**config.mk**
```make
export PLATFORM = asap7
export DESIGN_NAME = ara_inval_arbiter
export DESIGN_NICKNAME = d
export VERILOG_FILES = /design/src/rtl/ara_inval_arbiter.sv
export SDC_FILE = /design/constraint.sdc
export NUM_CORES = 1
export LEC_CHECK = 0
export BUFFER_PORTS_ARGS = -buffer_cell BUFx2_ASAP7_75t_R
export CORE_ASPECT_RATIO = 0.5
export CORE_UTILIZATION = 60
export CORNER = TC
export CTS_CLUSTER_SIZE = 10
export DETAILED_ROUTE_END_ITERATION = 8
export GPL_ROUTABILITY_DRIVEN = 0
export HOLD_SLACK_MARGIN = 8.0
export PLACE_DENSITY = 0.8
export SLEW_MARGIN = 20
export SYNTH_ARGS = -nofsm -noshare
export SYNTH_HDL_FRONTEND = slang
export SYNTH_SLANG_ARGS = --single-unit
export TNS_END_PERCENT = 50
```
**constraint.sdc**
```tcl
# times in ps, capacitances in fF
create_clock -name clk_i -period 947 [get_ports clk_i]
set_clock_uncertainty 10 [all_clocks]
set_input_delay 47.35 -clock clk_i [delete_from_list [all_inputs] [get_ports clk_i]]
set_output_delay 47.35 -clock clk_i [all_outputs]
set_load 2 [all_outputs]
```
**src/rtl/ara_inval_arbiter.sv**
```systemverilog
// Merges cache-line invalidations from several coherence sources onto CVA6's single
// invalidation port. Each source has a small FIFO that coalesces duplicate lines at its tail.
module ara_inval_arbiter #(
   parameter int unsigned NrSources   = 2,
   parameter int unsigned AddrWidth   = 64,
   parameter int unsigned L1LineWidth = 16,
   parameter int unsigned FifoDepth   = 4
) (
   input  logic                                clk_i,
   input  logic                                rst_ni,
   input  logic                                en_i,
   input  logic [NrSources-1:0]                src_valid_i,
   input  logic [NrSources-1:0][AddrWidth-1:0] src_addr_i,
   output logic [NrSources-1:0]                src_ready_o,
   output logic                                inval_valid_o,
   output logic [AddrWidth-1:0]                inval_addr_o,
   input  logic                                inval_ready_i,
   output logic                                pending_o
);

   localparam int unsigned OffW  = $clog2(L1LineWidth);
   localparam int unsigned LineW = AddrWidth - OffW;
   localparam int unsigned PtrW  = $clog2(FifoDepth);
   localparam int unsigned CntW  = PtrW + 1;
   localparam int unsigned RrW   = (NrSources > 1) ? $clog2(NrSources) : 1;

   typedef logic [LineW-1:0] line_t;

   line_t           mem_q    [NrSources][FifoDepth];
   logic [PtrW-1:0] wr_ptr_q [NrSources];
   logic [PtrW-1:0] rd_ptr_q [NrSources];
   logic [CntW-1:0] count_q  [NrSources];
   logic [RrW-1:0]  rr_q;
   logic            out_valid_q;
   line_t           out_line_q;

   line_t          in_line   [NrSources];
   line_t          tail_line [NrSources];
   logic [NrSources-1:0] full;
   logic [NrSources-1:0] nonempty;
   logic [NrSources-1:0] coalesce;
   logic [NrSources-1:0] push;
   logic [NrSources-1:0] pop;
   logic           load;
   logic           grant_valid;
   logic [RrW-1:0] grant_idx;
   line_t          grant_line;

   // The tail compare uses the pre-pop tail: a line just popped into the output
   // register has not reached CVA6 yet, so dropping a duplicate of it is still safe.
   always_comb begin
      for (int unsigned i = 0; i < NrSources; i++) begin
         in_line[i]     = src_addr_i[i][AddrWidth-1:OffW];
         tail_line[i]   = mem_q[i][wr_ptr_q[i] - PtrW'(1)];
         full[i]        = (count_q[i] == CntW'(FifoDepth));
         nonempty[i]    = (count_q[i] != '0);
         src_ready_o[i] = !en_i || !full[i];
         coalesce[i]    = nonempty[i] && (in_line[i] == tail_line[i]);
         push[i]        = src_valid_i[i] && src_ready_o[i] && en_i && !coalesce[i];
      end
   end

   always_comb begin
      int unsigned idx;
      grant_valid = 1'b0;
      grant_idx   = '0;
      idx         = 0;
      for (int unsigned k = 0; k < NrSources; k++) begin
         idx = (32'(rr_q) + k) % NrSources;
         if (!grant_valid && nonempty[idx]) begin
            grant_valid = 1'b1;
            grant_idx   = RrW'(idx);
         end
      end
      grant_line = mem_q[grant_idx][rd_ptr_q[grant_idx]];
      load       = !out_valid_q || inval_ready_i;
      for (int unsigned i = 0; i < NrSources; i++) begin
         pop[i] = load && grant_valid && (grant_idx == RrW'(i));
      end
   end

   always_ff @(posedge clk_i) begin
      for (int unsigned i = 0; i < NrSources; i++) begin
         if (push[i]) begin
            mem_q[i][wr_ptr_q[i]] <= in_line[i];
         end
      end
   end

   // Buffered entries survive a falling en_i; only reset discards them.
   always_ff @(posedge clk_i or negedge rst_ni) begin
      if (!rst_ni) begin
         for (int unsigned i = 0; i < NrSources; i++) begin
            wr_ptr_q[i] <= '0;
            rd_ptr_q[i] <= '0;
            count_q[i]  <= '0;
         end
      end else begin
         for (int unsigned i = 0; i < NrSources; i++) begin
            if (push[i]) begin
               wr_ptr_q[i] <= wr_ptr_q[i] + PtrW'(1);
            end
            if (pop[i]) begin
               rd_ptr_q[i] <= rd_ptr_q[i] + PtrW'(1);
            end
            count_q[i] <= count_q[i] + CntW'(push[i]) - CntW'(pop[i]);
         end
      end
   end

   always_ff @(posedge clk_i or negedge rst_ni) begin
      if (!rst_ni) begin
         out_valid_q <= 1'b0;
         out_line_q  <= '0;
         rr_q        <= '0;
      end else if (load) begin
         out_valid_q <= grant_valid;
         if (grant_valid) begin
            out_line_q <= grant_line;
            rr_q       <= (grant_idx == RrW'(NrSources - 1)) ? '0 : grant_idx + RrW'(1);
         end
      end
   end

   assign inval_valid_o = out_valid_q;
   assign inval_addr_o  = AddrWidth'(out_line_q) << OffW;
   assign pending_o     = out_valid_q || (|nonempty);

   // Byte-offset bits of the source addresses are intentionally ignored.
   if (OffW > 0) begin : g_offset
      logic offset_unused;
      always_comb begin
         offset_unused = 1'b0;
         for (int unsigned i = 0; i < NrSources; i++) begin
            offset_unused = offset_unused ^ (^src_addr_i[i][OffW-1:0]);
         end
      end
   end

endmodule

```
==> results.toml, run 1 <==
[cts]
cts.reportedPaths.clkPinSlew_ps = 12
cts_resized = 0
cts_buffer_depth = 3
tritoncts = "built"
numCtsBuffers = 61
cts-htree-levels = 2
insertion_delay_ps = 109
ctsRootBufferMaster = "BUFx8"
clock_sinks = 556

[floorplan]
core_area_um2 = 788
start_util_pct = 61.0
dieArea_um2 = 925
die_x_um = 42.0
pin_count = 202
chipHeight_um = 22.0
rows = 73

[sta]
fin_tns_setup_ps = 0
rsz0062_at_grt = "false"
final_hold_viol_count = 0
worst_pin_slew_ps = 332
finalMaxSlewViolations = 45
finalCritPeriodShare_pct = 87.3
max_clock_freq_mhz = 1210
layout_min_cycle_time_ps = 827
finalSetupViolations = 0
relSlewSlack_pct = -3.62

[route]
post_drt_wl_per_cell_um = 2.92
vias_per_cell = 8.56
drtIter0Drc = 1278
drc = 0
via_count = 40200
finalWirelength_um = 13700
drtPass1Iterations = 6
postRouteAntennaNets = 0

[synthesis]
ys_ff_latch = 556
syn_area_per_cell_um2 = 0.119
synthCells = 4036
synth.yosys.seq_area_share_pct = 35.1
synth.largest_area_cell = "DFFHQNx1"
netlist_area_um2 = 480
async_flop_share_pct = 13.7
synth_ff_type = "DFFHQNx1"
yosysTopAreaCellShare_pct = 29.1
yosysWarnings = 1
synth.distinct_cells = 39
synth_area_leaders = "DFFHQNx1 29%, AO21x1 12%, OA211x2 7.5%"

[global_routing]
use_m4_pct = 9.52
grt_pass1_vias = 34800
track_usage_pct = 17.3
grt_max_degree = 194
overflow = 0
grt_use_m2_pct = 40.3
top_usage_layer = "M2"
m3_usage_pct = 32.5
grt_pass1_wl_um = 20000

[setup_path]
worst_ep_required_time_ps = 1035
criticalPathCategory = "reg2reg"
end_kind = "flop"
cp_max_fo = 167
start_kind = "flop"
crit_arrival_ps = 915

[pwr]
clock_power_share_pct = 12.8
swShare_pct = 39.9
power.switching_uw = 2280
cellInternalPower_uw = 3420
ir_worst_vdd_v = 0.00451
p_leak_uw = 0.439
combPwrFrac_pct = 59.0
seqPwrFrac_pct = 28.3
power_density_nw_per_um2 = 10600

[layout]
diodes = 0
area_growth_pct = 11.6
drive_gt1_share_pct = 33.8
nets = 4636
post-route-cell-area_um2 = 536

[min_path]
hp-class = "in2reg"

[outcome]
outcome = "finished with violations"
violations = "max-slew violations"

[run]
cap_violations = 0

[placed_design]
post-dp-hpwl_um = 8670
placed_area_um2 = 481
io_buffers = 189
what timing repair did:
item / CTS / global route
hold buffers: 433 / 0
setup buffers: 0 / 0
setup endpoints to repair: 0 / 0
endpoints found under the hold margin: 512 / 0
stage by stage:
stage	cells	hold slack (ps)	setup slack, ps	util, %	total power [µW]
6_report	4700	12.4	120	68.1	5700
5_1_grt	4700	8.31	115	68.1	5830
3_3_place_gp	4179	45.9	208	61.1	4730
4_1_cts	4692	8.03	193	67.7	5550
3_5_place_dp	4179	46.7	203	61.1	4770
2_1_floorplan	4114	16.2	387	-	4300
sequential cells by signal, summed over array words and instances (netlist names):
name	count
rr_q	1
mem_q	480
count_q	6
inval_valid_o	1
out_line_q	60
rd_ptr_q	4
wr_ptr_q	4
path summary, 6_finish.rpt:
path                       cells past startpoint             end  slack [ps]            from
max in group asynchronous                      5  out_line_q[40]         851          rst_ni
setup reg to reg                              13    mem_q[1][66]         120     wr_ptr_q[0]
hold reg to reg                                1    mem_q[1][24]          46    mem_q[1][24]
hold / removal                                 5    mem_q[1][81]          12  src_addr_i[89]
setup / recovery                              13    mem_q[1][66]         120     wr_ptr_q[0]
min in group asynchronous                      5   out_line_q[3]          23          rst_ni
worst max-delay path, stage by stage, from the launching register on:
cell	delay, ps
DFFASRHQNx1	68
BUFx10	52
AND2x2	70
AO21x1	25
AO22x1	32
OR5x1	48
OR5x1	48
OR4x1	38
OR4x1	45
AND3x2	79
BUFx6f	61
AND3x1	44
BUFx2	20
AO21x1	21
synthesized netlist by cell type (7+ instances only):
master	count
AO21x1	644
AO221x1	12
AND2x2	187
OR4x1	35
AO211x2	11
AND3x1	395
BUFx3	43
NAND2x1	385
AO21x2	49
DFFHQNx1	480
OR2x2	16
AO22x1	13
XOR2x2	41
OAI21x1	18
BUFx2	301
DFFASRHQNx1	76
OR3x1	108
AOI21x1	84
OA21x2	107
OR5x1	22
NOR3x1	36
NOR2x1	174
XNOR2x2	41
OAI22x1	11
OA211x2	308
NAND3x1	7
INVx1	403
area by class of cell:
class	count	area (µm²)
inverters	404	17.8
clock buffers	79	20.1
clock inverters	1	0.0729
tie cells	80	3.50
repair buffers	677	53.6
multi-input cells	2720	267
flip-flops and latches	556	169
well taps	183	5.34
fillers	3962	252
power groups by stage:
| stage | Sequential, µW | Combinational, µW | Clock, µW |
|---|---|---|---|
| floorplan | 1600 | 2710 | 0 |
| global placement | 1620 | 3110 | 0 |
| detailed placement | 1630 | 3140 | 0 |
| CTS | 1610 | 3230 | 720 |
| global route | 1630 | 3450 | 748 |
| finish | 1610 | 3360 | 727 |
placed cells by master (no fill, tap or decap), types with 18 or more instances in the layout:
| master | instances |
|---|---|
| OAI21x1 | 18 |
| AO21x2 | 52 |
| XOR2x2 | 41 |
| OR4x1 | 35 |
| OR5x1 | 22 |
| TIEHIx1 | 76 |
| AND2x2 | 187 |
| NOR2x1 | 174 |
| DFFHQNx1 | 480 |
| OR3x1 | 108 |
| NAND2x1 | 385 |
| XNOR2x2 | 41 |
| BUFx3 | 32 |
| DFFASRHQNx1 | 76 |
| OA21x2 | 107 |
| AO21x1 | 641 |
| OA211x2 | 308 |
| BUFx2 | 640 |
| AOI21x1 | 84 |
| INVx1 | 400 |
| BUFx16f | 60 |
| NOR3x1 | 36 |
| AND3x1 | 395 |
layer usage:
metal  wire length, µm  up-vias
M7                   6        -
M6                   3        2
M5                 333        4
M4                2920      363
M3                6150     3809
M2                4310    21500
M1                   -    14500
kinds of logic after synthesis:
group / after synthesis / share of synthesized area (%)
AO/OA/AOI/OAI: 1266 / 26.9
XOR/XNOR: 82 / 2.74
adder cells (fa/ha/maj): 2 / 0.0850
buffers and inverters: 758 / 9.31
flip-flops: 556 / 35.1
other: 2 / 0.0182
AND/OR/NAND/NOR: 1370 / 25.9
Note: power is estimated with default switching activity, not from simulation.
==> inputs of run 2 (changes only) <==
--- a/config.mk
+++ b/config.mk
@@ -7,13 +7,13 @@
 export LEC_CHECK = 0
 export BUFFER_PORTS_ARGS = -buffer_cell BUFx2_ASAP7_75t_R
 export CORE_ASPECT_RATIO = 0.5
-export CORE_UTILIZATION = 60
+export CORE_UTILIZATION = 65
 export CORNER = TC
 export CTS_CLUSTER_SIZE = 10
 export DETAILED_ROUTE_END_ITERATION = 8
 export GPL_ROUTABILITY_DRIVEN = 0
 export HOLD_SLACK_MARGIN = 8.0
-export PLACE_DENSITY = 0.8
+export PLACE_DENSITY = 0.86
 export SLEW_MARGIN = 20
 export SYNTH_ARGS = -nofsm -noshare
 export SYNTH_HDL_FRONTEND = slang
==> run 2 against run 1 <==
The flow finishes with violations (max-slew violations, negative setup slack). Worst setup slack got worse by 140 ps. Die area fell by 7.2%. Core utilization rose by 6.0 points. Non-clock buffer count rose by 17. Clock power rose by 2%. Final area rose by 0.23%. Cell count rose by 0.26%. Global-route usage rose by 1.1 points. Critical path depth rose by 2. Critical endpoint is now mem_q[0][53]. Largest cell class unchanged.
==> results.toml, run 2 (same netlist as run 1, synthesis figures left out) <==
[setup_path]
end_kind = "flop"
r2r_setup_slack_ps = -17
cp_common_cell = "OR4x1"
criticalPathCategory = "reg2reg"
start_kind = "flop"
max_stage_delay_ps = 109
worst_ep_required_time_ps = 1027
crit_arrival_ps = 1044
rr_startpoint = "wr_ptr_q[2]"
crit_buf_inv = 5
cp_max_fo = 94
worstPathCellList = "BUFx10, BUFx24, BUFx24, AND2x2, AO21x1, AO222x2, OR5x1, OR4x1, OR4x1, OR4x1, AND2x2, BUFx6f, NOR2x1, AO21x2, BUFx2"
slowest_stage = "AND2x2"
critPathTopFamily = "simple AND/OR/NAND/NOR gates"
reg2reg_depth = 15
reg2reg_to = "mem_q[0][53]"

[sta]
max_clock_freq_mhz = 1040
finalMaxSlewViolations = 36
layout_min_cycle_time_ps = 964
final_hold_viol_count = 0
finalSetupViolations = 20
relSlewSlack_pct = -12.7
rsz0062_at_grt = "false"
hold_ws_ps = 12.8
finalCritPeriodShare_pct = 102
setup_ws_ps = -17.3
worst_pin_slew_ps = 361

[cts]
cts.reportedPaths.clkPinSlew_ps = 13
ctsRootBufferMaster = "BUFx8"
clock_sinks = 556
cts_setup_buffers = 0
cts_buffer_depth = 3
numCtsBuffers = 61
insertion_delay_ps = 110
cts-htree-levels = 2
tritoncts = "built"

[min_path]
hold_start = "src_addr_i[93]"
hold_end = "mem_q[1][205]"
hp-class = "in2reg"
hold_depth = 5

[pwr]
power.switching_uw = 2270
p_leak_uw = 0.441
cellInternalPower_uw = 3410
swShare_pct = 40.0
power_density_nw_per_um2 = 10600
combPwrFrac_pct = 58.5
seqPwrFrac_pct = 28.4
clock_power_share_pct = 13.1
ir_worst_vdd_v = 0.00473

[floorplan]
core_area_um2 = 726
die_x_um = 40.4
dieArea_um2 = 858
chipHeight_um = 21.2
start_util_pct = 66.2
rows = 70
pin_count = 202

[route]
post_drt_wl_per_cell_um = 2.89
vias_per_cell = 8.56
finalWirelength_um = 13600
drtIter0Drc = 1178
drtPass1Iterations = 5
via_count = 40300
postRouteAntennaNets = 0
drc = 0

[global_routing]
use_m4_pct = 12.0
grt_pass1_wl_um = 19800
m3_usage_pct = 34.6
overflow = 0
top_usage_layer = "M2"
grt_pass1_vias = 35200
grt_use_m2_pct = 40.8
track_usage_pct = 18.4
grt_max_degree = 210

[placed_design]
post-dp-hpwl_um = 8480
dp.cells = 4169
io_buffers = 189

[layout]
drive_gt1_share_pct = 34.1
final_common_cell = "BUFx2"
largest_reg_flops = 480
n_fill_cell = 3288
nets = 4653
mostFrequentLayoutCells = "662 x BUFx2, 641 x AO21x1, 480 x DFFHQNx1"
area_growth_pct = 11.9
diodes = 0
layout.cells.non_filler = 4712

[outcome]
outcome = "finished with violations"
violations = "max-slew violations, negative setup slack"

[run]
cap_violations = 0
-- run 2: layer usage --
metal | share of wire (%) | up-vias | routed length (µm)
M7 | 0 | - | 0
M6 | 0.037 | 0 | 5
M5 | 2.8 | 8 | 380
M3 | 45 | 4133 | 6130
M4 | 23 | 416 | 3190
M1 | - | 14600 | -
M2 | 29 | 21200 | 3910
-- run 2: what timing repair did --
item / CTS / global route
hold endpoints to repair: 505 / 0
resized for setup: 0 / 0
hold buffers: 456 / 0
-- run 2: final cells by class --
class | count | area (µm²) | area share (%)
Multi-Input combinational cell | 2720 | 267 | 49.7
Clock buffer | 80 | 20.7 | 3.86
Timing Repair Buffer | 694 | 54.3 | 10.1
Clock inverter | 2 | 0.219 | 0.0407
Sequential cell | 556 | 169 | 31.4
Tie cell | 80 | 3.50 | 0.651
Inverter | 404 | 17.8 | 3.31
Tap cell | 176 | 5.13 | 0.955
-- run 2: worst max-delay path by stage --
stage | from | end | slack, ps | cells after the start
5_1_grt | wr_ptr_q[2] | mem_q[0][53] | 42 | 15
6_report | wr_ptr_q[2] | mem_q[0][53] | -17 | 15
3_3_place_gp | wr_ptr_q[2] | mem_q[0][47] | 193 | 11
2_1_floorplan | wr_ptr_q[0] | count_q[2] | 387 | 15
4_1_cts | wr_ptr_q[2] | mem_q[0][43] | 169 | 11
3_5_place_dp | wr_ptr_q[2] | mem_q[0][56] | 181 | 11
-- run 2: through the flow --
| step | area (µm²) | utilization (%) | TNS [ps] | setup slack (ps) | power [µW] |
|---|---|---|---|---|---|
| after floorplan | 484 | - | 0 | 387 | 4300 |
| after global placement | 481 | 66.3 | 0 | 193 | 4710 |
| after detailed placement | 481 | 66.3 | 0 | 181 | 4750 |
| after CTS | 535 | 73.7 | 0 | 169 | 5550 |
| after global routing | 537 | 74.0 | 0 | 41.7 | 5790 |
| final | 537 | 74.0 | -192 | -17.3 | 5680 |
-- run 2: worst reg2reg max path: stages (launching register included) --
cell	delay (ps)
DFFASRHQNx1	67
BUFx10	33
BUFx24	30
BUFx24	72
AND2x2	180
AO21x1	29
AO222x2	45
OR5x1	47
OR4x1	35
OR4x1	42
OR4x1	84
AND2x2	110
BUFx6f	65
NOR2x1	57
AO21x2	21
BUFx2	19
-- run 2: power groups by stage --
stage	sequential, µW	clock (µW)	combinational (µW)
2_1_floorplan	1600	0	2710
3_3_place_gp	1620	0	3090
3_5_place_dp	1630	0	3120
4_1_cts	1610	736	3210
5_1_grt	1630	761	3400
6_report	1610	744	3320
==> inputs of run 3 (changes only) <==
--- a/config.mk
+++ b/config.mk
@@ -7,13 +7,13 @@
 export LEC_CHECK = 0
 export BUFFER_PORTS_ARGS = -buffer_cell BUFx2_ASAP7_75t_R
 export CORE_ASPECT_RATIO = 0.5
-export CORE_UTILIZATION = 65
+export CORE_UTILIZATION = 62
 export CORNER = TC
 export CTS_CLUSTER_SIZE = 10
 export DETAILED_ROUTE_END_ITERATION = 8
 export GPL_ROUTABILITY_DRIVEN = 0
 export HOLD_SLACK_MARGIN = 8.0
-export PLACE_DENSITY = 0.86
+export PLACE_DENSITY = 0.83
 export SLEW_MARGIN = 20
 export SYNTH_ARGS = -nofsm -noshare
 export SYNTH_HDL_FRONTEND = slang
==> constraint.sdc (replaced) <==
# times in ps, capacitances in fF
create_clock -name clk_i -period 1045 [get_ports clk_i]
set_clock_uncertainty 10 [all_clocks]
set_input_delay 104.5 -clock clk_i [delete_from_list [all_inputs] [get_ports clk_i]]
set_output_delay 104.5 -clock clk_i [all_outputs]
set_load 2 [all_outputs]
==> run 3 against run 2 <==
The flow finishes with violations (max-slew violations). Sequential share of layout area increased by 1.9 points. Count of clock-buffer cells in the layout is the same. Global-route usage shrank 1.7 points. Non-clock buffer count is 441 lower. Core utilization decreased by 7.8 points. Hold slack better by 2.3 ps. First-iteration DRC count grew 3.2%. Register-to-register slack improved by 170 ps. Final area shrank 5.8%.
==> results.toml, run 3 (same netlist as run 1, synthesis figures left out) <==
[placed_design]
io_buffers = 189
dpl_worst_slack_ps = 259
post-dp-hpwl_um = 8600

[floorplan]
chipHeight_um = 21.7
core_area_um2 = 764
start_util_pct = 62.8
rows = 72
die_x_um = 41.4
dieArea_um2 = 897
pin_count = 202

[sta]
final_hold_viol_count = 0
max_clock_freq_mhz = 1120
worst_pin_slew_ps = 409
finalCritPeriodShare_pct = 85.8
fin_tns_setup_ps = 0
hold_ws_ps = 15.1
setup_ws_ps = 149
finalSetupViolations = 0
relSlewSlack_pct = -27.8
rsz0062_at_grt = "false"
finalMaxSlewViolations = 82
layout_min_cycle_time_ps = 896

[global_routing]
overflow = 0
grt_max_degree = 183
grt_pass1_wl_um = 18800
track_usage_pct = 16.7
grt_pass1_vias = 32100

[setup_path]
rr_startpoint = "wr_ptr_q[1]"
start_kind = "flop"
criticalPathCategory = "reg2reg"
reg2reg_to = "mem_q[1][105]"
cp_max_fo = 125
crit_arrival_ps = 974
r2r_setup_slack_ps = 149
worst_ep_required_time_ps = 1123
reg2reg_depth = 11
end_kind = "flop"

[cts]
cts-htree-levels = 2
numCtsBuffers = 61
insertion_delay_ps = 111
cts.reportedPaths.clkPinSlew_ps = 13
ctsRootBufferMaster = "BUFx8"
clock_sinks = 556
cts_buffer_depth = 3
tritoncts = "built"

[pwr]
cellInternalPower_uw = 3060
swShare_pct = 39.8
seqPwrFrac_pct = 28.8
total_power_uw = 5080
ir_worst_vdd_v = 0.00568
p_leak_uw = 0.411
power_density_nw_per_um2 = 10000
power.switching_uw = 2020
clock_power_share_pct = 13.3
combPwrFrac_pct = 57.9

[layout]
mostFrequentLayoutCells = "641 x AO21x1, 480 x DFFHQNx1, 400 x INVx1"
nets = 4212
drive_gt1_share_pct = 27.0
area_growth_pct = 5.40
diodes = 0
largest_reg_flops = 480
final_common_cell = "AO21x1"
utilization_pct = 66.2

[route]
vias_per_cell = 8.84
finalWirelength_um = 13000
drtPass1Iterations = 4
via_count = 37800
drc = 0
wl_m2_um = 4040
m4WireLength_um = 2900
m3_length_um = 5580
postRouteAntennaNets = 0
drtIter0Drc = 1216
post_drt_wl_per_cell_um = 3.04

[min_path]
hold_end = "inval_valid_o"
hold_start = "inval_ready_i"
hp-class = "in2reg"
hold_depth = 3

[run]
cap_violations = 0

[outcome]
outcome = "finished with violations"
violations = "max-slew violations"
[run 3: cell types whose count changed in the layout (fill, tap and decap cells not counted), sizes merged]
cell	previous run	this run
BUF	774	333
[run 3: power by group through the flow]
stage / registers [µW] / clock network [µW] / logic (µW)
4_1_cts: 1460 / 669 / 2850
5_1_grt: 1480 / 691 / 3030
6_report: 1460 / 676 / 2940
2_1_floorplan: 1450 / 0 / 2450
3_5_place_dp: 1480 / 0 / 2840
3_3_place_gp: 1470 / 0 / 2810
[run 3: layout make-up]
cell class,instances,area [µm²]
Multi-Input combinational cell,2720,267
Clock buffer,80,20.7
Inverter,404,17.8
Timing Repair Buffer,253,23.2
Tie cell,80,3.50
Fill cell,3762,258
Sequential cell,556,169
Tap cell,181,5.28
Clock inverter,2,0.219
[run 3: timing repair]
item / 4_1_cts / 5_1_grt
setup buffers: 0 / 0
hold buffers: 2 / 0
hold endpoints to repair: 21 / 0
resized for setup: 0 / 0
[run 3: critical path, cell delays in order, from the launching register on]
cell and delay, ps:
DFFASRHQNx1 89, BUFx10 47, OA211x2 130, AO21x1 27
XOR2x2 29, OR4x1 41, OR4x1 44, OR4x1 47
AND3x2 63, NAND2x1 101, BUFx6f 55, AO21x1 35
[run 3: worst max path at each step]
stage,startpoint,end,slack (ps),cells past startpoint
after floorplan,wr_ptr_q[0],count_q[2],485,15
after global placement,wr_ptr_q[0],mem_q[1][105],263,12
after detailed placement,wr_ptr_q[0],mem_q[1][104],259,12
after CTS,wr_ptr_q[0],mem_q[1][109],254,12
after global routing,wr_ptr_q[2],mem_q[0][32],180,17
final,wr_ptr_q[1],mem_q[1][105],149,11
[run 3: metal layers]
layer / track usage (%) / vias up / part of all wire, %
M1: - / 13700 / -
M6: 0.00688 / 4 / 0.015
M4: 9.72 / 391 / 22
M7: 0.149 / - / 0.10
M3: 29.5 / 3660 / 43
M2: 39.7 / 20000 / 31
M5: 3.75 / 10 / 3.5
[run 3: stage by stage]
step | instances | instance area (µm²)
CTS | 4265 | 503
floorplan | 4114 | 484
finish | 4276 | 506
global route | 4276 | 506
global placement | 4179 | 481
detailed placement | 4181 | 481
